$ cat config.mk
export PLATFORM = ihp-sg13g2
export DESIGN_NAME = multicycle_main_control
export DESIGN_NICKNAME = d
export VERILOG_FILES = /design/src/rtl/multicycle_main_control.sv
export SDC_FILE = /design/constraint.sdc
export NUM_CORES = 1
export LEC_CHECK = 0
export BUFFER_PORTS_ARGS = -buffer_cell sg13g2_buf_4
export CAP_MARGIN = 15
export CORE_ASPECT_RATIO = 0.7
export CORE_MARGIN = 22
export CORE_UTILIZATION = 26
export DETAILED_ROUTE_END_ITERATION = 10
export MAX_ROUTING_LAYER = Metal4
export PLACE_DENSITY = 0.54
export SYNTH_ARGS = -nofsm -noshare
export SYNTH_HDL_FRONTEND = slang
export SYNTH_SLANG_ARGS = --single-unit
$ cat constraint.sdc
create_clock -name Clock -period 0.9 [get_ports Clock]
set_input_delay 0.09 -clock Clock [delete_from_list [all_inputs] [get_ports Clock]]
set_output_delay 0.09 -clock Clock [all_outputs]
set_load 0.02 [all_outputs]
$ cat src/rtl/multicycle_main_control.sv
// Multi-cycle main control FSM: latches OPCODE/Funct in FETCH and sequences the datapath strobes.
// Strobes are Moore outputs; IRWrite/PCWrite in FETCH are gated by MemReady. A memory wait longer than MEM_TIMEOUT ends in a sticky ERROR.
module multicycle_main_control #(
  parameter int MEM_TIMEOUT = 15,
  parameter int TO_W        = 4
) (
  input  logic        Clock,
  input  logic        Reset,
  input  logic [15:0] InstrIn,
  input  logic        MemReady,
  output logic        MemReq,
  output logic        MemRead,
  output logic        MemWrite,
  output logic        IorD,
  output logic        IRWrite,
  output logic        PCWrite,
  output logic        PCWriteCond,
  output logic [1:0]  PCSource,
  output logic        ALUSrcA,
  output logic [1:0]  ALUSrcB,
  output logic [1:0]  ALUOp,
  output logic [2:0]  OPCODE,
  output logic [3:0]  Funct,
  output logic        RegWrite,
  output logic        RegDst,
  output logic        MemToReg,
  output logic        Illegal,
  output logic        Error
);

  typedef enum logic [3:0] {
    RST, FETCH, DECODE, EXEC_R, WB_R, EXEC_I, WB_I, MEM_ADDR,
    MEM_READ, MEM_WB, MEM_WRITE, BRANCH, JUMP, ERROR
  } state_t;

  localparam logic [TO_W-1:0] TO_MAX = TO_W'(MEM_TIMEOUT);

  state_t          state, state_nxt;
  logic [TO_W-1:0] wait_cnt;
  logic            mem_state;
  logic            timed_out;
  logic            funct_ok;
  logic            unused_instr;

  // Only the opcode and funct fields matter to control; the rest belongs to the datapath.
  assign unused_instr = ^InstrIn[12:4];

  assign mem_state = (state == FETCH) || (state == MEM_READ) || (state == MEM_WRITE);
  assign timed_out = (wait_cnt == TO_MAX);

  always_comb begin
    funct_ok = 1'b0;
    case (Funct)
      4'b0000, 4'b0001, 4'b0010, 4'b1101: funct_ok = 1'b1;
      default:                            funct_ok = 1'b0;
    endcase
  end

  always_ff @(posedge Clock or negedge Reset) begin
    if (!Reset) begin
      state <= RST;
    end else begin
      state <= state_nxt;
    end
  end

  // Counter sits at zero outside memory states, so every memory access starts its wait from zero.
  always_ff @(posedge Clock or negedge Reset) begin
    if (!Reset) begin
      wait_cnt <= '0;
      OPCODE   <= '0;
      Funct    <= '0;
    end else begin
      if (mem_state && !MemReady) begin
        if (!timed_out) begin
          wait_cnt <= wait_cnt + 1'b1;
        end
      end else begin
        wait_cnt <= '0;
      end
      if ((state == FETCH) && MemReady) begin
        OPCODE <= InstrIn[15:13];
        Funct  <= InstrIn[3:0];
      end
    end
  end

  always_comb begin
    state_nxt   = state;
    MemReq      = 1'b0;
    MemRead     = 1'b0;
    MemWrite    = 1'b0;
    IorD        = 1'b0;
    IRWrite     = 1'b0;
    PCWrite     = 1'b0;
    PCWriteCond = 1'b0;
    PCSource    = 2'b00;
    ALUSrcA     = 1'b0;
    ALUSrcB     = 2'b00;
    ALUOp       = 2'b00;
    RegWrite    = 1'b0;
    RegDst      = 1'b0;
    MemToReg    = 1'b0;
    Illegal     = 1'b0;
    Error       = 1'b0;
    case (state)
      RST: state_nxt = FETCH;
      FETCH: begin
        MemReq  = 1'b1;
        MemRead = 1'b1;
        ALUSrcB = 2'b01;
        if (MemReady) begin
          IRWrite   = 1'b1;
          PCWrite   = 1'b1;
          state_nxt = DECODE;
        end else if (timed_out) begin
          state_nxt = ERROR;
        end
      end
      DECODE: begin
        ALUSrcB = 2'b10;
        case (OPCODE)
          3'b000:         state_nxt = EXEC_R;
          3'b011, 3'b101: state_nxt = MEM_ADDR;
          3'b110:         state_nxt = BRANCH;
          3'b111:         state_nxt = JUMP;
          default:        state_nxt = EXEC_I;
        endcase
      end
      EXEC_R: begin
        ALUSrcA = 1'b1;
        ALUOp   = 2'b10;
        if (funct_ok) begin
          state_nxt = WB_R;
        end else begin
          Illegal   = 1'b1;
          state_nxt = FETCH;
        end
      end
      WB_R: begin
        RegWrite  = 1'b1;
        RegDst    = 1'b1;
        state_nxt = FETCH;
      end
      EXEC_I: begin
        ALUSrcA   = 1'b1;
        ALUSrcB   = 2'b10;
        ALUOp     = 2'b11;
        state_nxt = WB_I;
      end
      WB_I: begin
        RegWrite  = 1'b1;
        state_nxt = FETCH;
      end
      MEM_ADDR: begin
        ALUSrcA   = 1'b1;
        ALUSrcB   = 2'b10;
        state_nxt = (OPCODE == 3'b011) ? MEM_READ : MEM_WRITE;
      end
      MEM_READ: begin
        MemReq  = 1'b1;
        MemRead = 1'b1;
        IorD    = 1'b1;
        if (MemReady) begin
          state_nxt = MEM_WB;
        end else if (timed_out) begin
          state_nxt = ERROR;
        end
      end
      MEM_WB: begin
        RegWrite  = 1'b1;
        MemToReg  = 1'b1;
        state_nxt = FETCH;
      end
      MEM_WRITE: begin
        MemReq   = 1'b1;
        MemWrite = 1'b1;
        IorD     = 1'b1;
        if (MemReady) begin
          state_nxt = FETCH;
        end else if (timed_out) begin
          state_nxt = ERROR;
        end
      end
      BRANCH: begin
        ALUSrcA     = 1'b1;
        ALUOp       = 2'b01;
        PCWriteCond = 1'b1;
        PCSource    = 2'b01;
        state_nxt   = FETCH;
      end
      JUMP: begin
        PCWrite   = 1'b1;
        PCSource  = 2'b10;
        state_nxt = FETCH;
      end
      ERROR: begin
        Error     = 1'b1;
        state_nxt = ERROR;
      end
      default: state_nxt = RST;
    endcase
  end

endmodule

==> results.py, run 1 <==
metrics = {
    "clocking": {
        "clk_latency_ns": 0.18,
        "cts_max_level": 2,
        "cts_hold_buf": 0,
        "clockBufferDepth": 2,
        "cts-root-buf": "buf_4",
        "cts_sinks": 15,
        "cts_buffers": 5,
        "cts_tree": "built",
        "path_clk_slew_ns": 0.04,
    },
    "job": {
        "cap_violations": 0,
    },
    "floorplanning": {
        "io_pins": 45,
        "die_w_um": 142,
        "die_y_um": 112,
        "start_util_pct": 27.8,
        "std_cell_rows": 17,
        "core_mm2": 0.00626,
        "die-area_mm2": 0.0160,
        "tapCellCount": 0,
    },
    "cells_and_area": {
        "multi_input_area_mm2": 0.00101,
        "seqCellArea_um2": 748,
        "syn_to_final_growth_pct": 75.9,
        "nets": 222,
        "n_fill_cell": 372,
        "antennaDiodeCount": 0,
        "drive_above_1_share_pct": 48.5,
        "final_util_pct": 48.9,
    },
    "synth": {
        "syn_inst": 116,
        "synth_area_leaders": "dfrbpq_1 (42%), mux2_1 (7.3%), nor2_1 (5.4%), a21oi_1 (4.7%), o21ai_1 (4.2%)",
        "synth_top_flop_cell": "dfrbpq_1",
        "synthTopCellsByCount": "dfrbpq_1 (15), nor2_1 (13), a21oi_1 (9)",
        "synth_fp_nets": 135,
        "synth_top_area_cell": "dfrbpq_1",
        "synth_area_mm2": 0.00174,
        "synth_seq_area_share_pct": 42.2,
        "yosys_warnings": 1,
        "ys_seq_elements": 15,
        "syn_avg_cell_area_um2": 15.0,
        "ys_types": 26,
        "synth.most_common_cell": "dfrbpq_1",
        "synth_top_area_share_pct": 42.2,
    },
    "place": {
        "io_buffers": 35,
        "gp_congestion": 0.698,
        "pre_cts_ws_ns": -0.0114,
        "dpl.hpwl_um": 3570,
    },
    "setup_path": {
        "critPathBufInv": 4,
        "cp.depth": 7,
        "max_stage_delay_ns": 0.21,
        "cp_data_required_time_ns": 0.81,
        "worstSetupEndpointType": "output port",
        "worstSetupStartpointType": "register",
        "reg2reg_slack_ns": -0.09,
        "crit_type": "reg2out",
        "cp_top_family": "buffers and inverters",
        "rr_endpoint": "state[0]",
        "crit_path_frequent_cell": "buf_8",
        "r2r_start": "state[2]",
        "critical_path_arrival_ns": 0.98,
        "cp_slowest_cell": "dfrbpq_2",
        "worst-r2r-cell-count": 6,
        "path_cells": "buf_8, buf_1, buf_2, nor2_2, nand2_2, a21oi_2, buf_8",
        "worstPathMaxFanout": 3,
    },
    "timing": {
        "drv_fanout": 0,
        "clock.fmax_ghz": 0.934,
        "finalSetupViolCount": 31,
        "finalCritPeriodShare_pct": 119,
        "fin_crit_ns": 1.07,
        "fin_ws_ns": -0.171,
        "slew_viol_final": 0,
        "final.setup_skew_ns": 0.00248,
        "tightest_slew_ns": 0.172,
        "hold_violations": 0,
        "rsz0062_at_grt": "true",
        "slew_headroom_pct": 93.1,
    },
    "grt": {
        "grt_overflow": 0,
        "antenna_found_initial": 0,
        "grt_pass1_wl_um": 7680,
        "grt_pass1_vias": 1167,
        "grt_usage_pct": 6.21,
        "grt_max_degree": 9,
    },
    "min_path": {
        "hold_path.class": "in2reg",
        "hold_end": "state[3]",
        "worstHoldStart": "MemReady",
        "hold_path_depth": 2,
    },
    "pwr": {
        "vdd_drop_max_v": 0.0113,
        "pwr_density_cell_mw_per_mm2": 1610,
        "cellLeakagePower_uw": 0.228,
    },
    "status": {
        "violations": "setup timing",
        "status": "complete, but fails checks",
    },
    "routing": {
        "drtPass1Iterations": 4,
        "vias_per_cell": 5.31,
        "vias": 1073,
        "drt_wl_total_um": 5040,
        "wl_per_cell_um": 25.0,
        "drt_iter0_markers": 71,
        "drtAntennaViolNets": 0,
        "drcViolationCount": 0,
    },
}
## area by class of cell
type / count / share of cell area [%]
inverters: 8 / 1.72
multi-input cells: 88 / 32.8
flip-flops and latches: 15 / 24.4
clock buffers: 5 / 2.37
clock inverters: 1 / 0.178
repair buffers: 85 / 38.5
## where the power goes
part	internal [uW]	total (uW)	switching, uW
logic	1730	3080	1350
clock network	206	357	151
registers	1290	1490	194
## routing by layer
layer / vias up / track usage [%] / wire (um)
Metal4: 0 / 0 / 62
Metal1: 586 / - / -
Metal2: 471 / 10.7 / 2800
Metal3: 16 / 7.48 / 2180
Metal5: - / - / 0
## sequential cells by signal (all words and copies together), names as in the netlist
register and count:
state 4, Funct 4, wait_cnt 4, OPCODE 3
## metrics by stage
| step | TNS, ns | cells | hold slack, ns | total power (uW) | cell area, um^2 |
|---|---|---|---|---|---|
| final | -2.40 | 202 | 0.0884 | 4930 | 3060 |
| after global routing | -4.28 | 202 | 0.0763 | 5220 | 3060 |
| after CTS | -2.03 | 197 | 0.0791 | 4640 | 2910 |
| after detailed placement | -0.0182 | 170 | 0.273 | 3610 | 2430 |
| after global placement | 0 | 170 | 0.277 | 3600 | 2430 |
| after floorplan | -1.75 | 116 | 0.172 | 2660 | 1780 |
## how the worst max path moves through the flow
stage,start,end
floorplan,state[1],OPCODE[1]
global placement,state[0],wait_cnt[2]
detailed placement,state[3],RegWrite
CTS,state[3],ALUOp[0]
global route,state[2],ALUSrcB[1]
finish,state[2],ALUSrcB[1]
## kinds of logic (layout without fill, tap and decap cells)
group,count (synthesis),count (layout),synth area share (%)
AO/OA/AOI/OAI,22,22,12.4
XOR/XNOR,3,3,2.50
buffers and inverters,13,99,6.77
flip-flops,15,15,42.2
multiplexers,7,7,7.29
AND/OR/NAND/NOR,56,56,28.9
## timing repair
action / 4_1_cts / 5_1_grt
cloned: 0 / 0
resized for setup: 40 / 23
setup buffers: 22 / 9
setup endpoints to repair: 21 / 34
pin swaps: 13 / 21
## cell usage in the layout (no fill, tap or decap), drive strengths merged
master,synthesis,routed
a21o,2,2
nor3,8,8
nor4,1,1
nor2b,2,2
mux2,7,7
a22oi,2,2
nand2,9,9
dfrbpq,15,15
or2,5,5
nor2,13,13
xnor2,1,1
and4,1,1
a221oi,1,1
nand4,4,4
a21oi,9,9
xor2,2,2
buf,5,90
nand2b,7,7
o21ai,8,8
or3,1,1
nand3,5,5
inv,8,9
Note: power is estimated with default switching activity, not from simulation.
==> run 2, diff against run 1 <==
--- a/config.mk
+++ b/config.mk
@@ -6,13 +6,11 @@
 export NUM_CORES = 1
 export LEC_CHECK = 0
 export BUFFER_PORTS_ARGS = -buffer_cell sg13g2_buf_4
-export CAP_MARGIN = 15
-export CORE_ASPECT_RATIO = 0.7
 export CORE_MARGIN = 22
-export CORE_UTILIZATION = 26
+export CORE_UTILIZATION = 40
 export DETAILED_ROUTE_END_ITERATION = 10
 export MAX_ROUTING_LAYER = Metal4
-export PLACE_DENSITY = 0.54
+export PLACE_DENSITY = 0.75
 export SYNTH_ARGS = -nofsm -noshare
 export SYNTH_HDL_FRONTEND = slang
 export SYNTH_SLANG_ARGS = --single-unit
==> run 2 against run 1 <==
  * The flow still finishes with violations (setup timing)
  * Largest power group unchanged
  * Sequential share of layout area is 0.16 points lower
  * Critical path type unchanged
  * Core utilization is 24 points higher
  * Hold slack worse by 0.0093 ns
  * Sequential power hardly changed
  * Register-to-register slack hardly changed
==> results.py, run 2 (same netlist as run 1, synthesis figures left out) <==
metrics = {
    "status": {
        "status": "complete, but fails checks",
        "violations": "setup timing",
    },
    "pwr": {
        "vdd_drop_max_v": 0.0193,
        "pwr_density_cell_mw_per_mm2": 1610,
        "power_uw": 4950,
        "cellLeakagePower_uw": 0.109,
    },
    "routing": {
        "vias_per_cell": 5.99,
        "wl_per_cell_um": 26.7,
        "drcViolationCount": 0,
        "drt_wl_total_um": 5470,
        "vias": 1228,
        "drt_iter0_markers": 163,
        "drtAntennaViolNets": 0,
        "drtPass1Iterations": 4,
    },
    "cells_and_area": {
        "final_common_cell": "buf_1",
        "layout_common_cells": "buf_1 (27), buf_4 (24), buf_2 (22)",
        "drive_above_1_share_pct": 51.7,
        "final_util_pct": 72.8,
        "syn_to_final_growth_pct": 76.7,
        "nets": 225,
        "reg.largest.list": "Funct: 4 flops, state: 4 flops, wait_cnt: 4 flops",
        "antennaDiodeCount": 0,
        "stdcell_area_mm2": 0.00308,
    },
    "place": {
        "dpl.hpwl_um": 3730,
        "io_buffers": 35,
        "place_area_mm2": 0.00245,
        "pre_cts_ws_ns": -0.0632,
        "gp_congestion": 0.668,
    },
    "floorplanning": {
        "io_pins": 45,
        "std_cell_rows": 17,
        "start_util_pct": 41.2,
        "die_w_um": 110,
        "tapCellCount": 0,
        "die_y_um": 110,
        "core_mm2": 0.00423,
        "die-area_mm2": 0.0121,
    },
    "min_path": {
        "hold_path.class": "in2reg",
        "worstHoldStart": "MemReady",
    },
    "timing": {
        "final.setup_skew_ns": 0.00714,
        "rsz0062_at_grt": "true",
        "tightest_slew_ns": 0.146,
        "finalCritPeriodShare_pct": 118,
        "slew_headroom_pct": 94.2,
        "slew_viol_final": 0,
        "hold_violations": 0,
        "fin_crit_ns": 1.07,
        "setup_tns_ns": -2.58,
        "fin_ws_ns": -0.165,
        "drv_fanout": 0,
        "finalSetupViolCount": 33,
        "clock.fmax_ghz": 0.939,
    },
    "grt": {
        "grt_pass1_vias": 1213,
        "antenna_found_initial": 0,
        "grt_pass1_wl_um": 8340,
        "grt_max_degree": 9,
        "grt_usage_pct": 8.86,
        "grt_overflow": 0,
    },
    "setup_path": {
        "reg2reg_slack_ns": -0.09,
        "cp_slowest_cell": "dfrbpq_2",
        "startpoint": "state[2]",
        "path_cells": "buf_2, nor3_2, buf_2, a21o_1, buf_8",
        "crit_type": "reg2out",
        "cp_data_required_time_ns": 0.81,
        "worstSetupEndpointType": "output port",
        "r2r_start": "state[0]",
        "critical_path_arrival_ns": 0.98,
        "worstSetupStartpointType": "register",
        "max_stage_delay_ns": 0.20,
        "worstPathMaxFanout": 5,
        "crit_path_frequent_cell": "buf_2",
    },
    "clocking": {
        "clockBufferDepth": 2,
        "cts_sinks": 15,
        "clk_latency_ns": 0.19,
        "cts_tree": "built",
        "cts-root-buf": "buf_2",
        "path_clk_slew_ns": 0.05,
        "cts_max_level": 2,
        "cts_buffers": 5,
    },
    "job": {
        "cap_violations": 0,
    },
}
[run 2: worst paths after layout]
check	endpoint	cells after the start
min in group asynchronous	OPCODE[0]	1
worst max-delay path	PCWrite	5
max in group asynchronous	wait_cnt[2]	2
worst max register to register	state[0]	7
worst min register to register	wait_cnt[3]	2
worst min-delay path	state[3]	2
[run 2: routing by layer]
metal / GRT usage [%] / wire (um)
Metal2: 18.4 / 3060
Metal3: 8.32 / 1990
Metal4: 0.0399 / 421
Metal5: - / 0
[run 2: report_power, final]
part | switching [uW] | internal, uW | total, uW
sequential | 196 | 1290 | 1480
clock | 162 | 113 | 275
combinational | 1430 | 1760 | 3200
total | 1790 | 3160 | 4950
[run 2: timing repair]
action / in CTS / in global routing
pin swaps: 15 / 19
setup buffers: 38 / 10
hold buffers: 0 / 0
endpoints found under the setup margin: 24 / 34
gates resized for setup: 45 / 29
[run 2: per-stage QoR]
stage | std cells | hold WS, ns
after floorplan | 116 | 0.172
after global placement | 172 | 0.275
after detailed placement | 172 | 0.276
after CTS | 202 | 0.0761
after global routing | 205 | 0.0715
final | 205 | 0.0791
[run 2: area by class of cell]
cell class                 instances  area (um^2)
timing repair buffer              88         1190
fill                             173         1150
multi-input combinational         88         1030
sequential                        15          746
inverter                           8         61.7
clock buffer                       5         45.4
clock inverter                     1         5.44
[run 2: critical path, delay by kind of cell (launching register included)]
kind | cells | cell delay, ns
compound gates | 1 | 0.13
flops | 1 | 0.20
simple gates | 1 | 0.13
buf+inv | 3 | 0.33
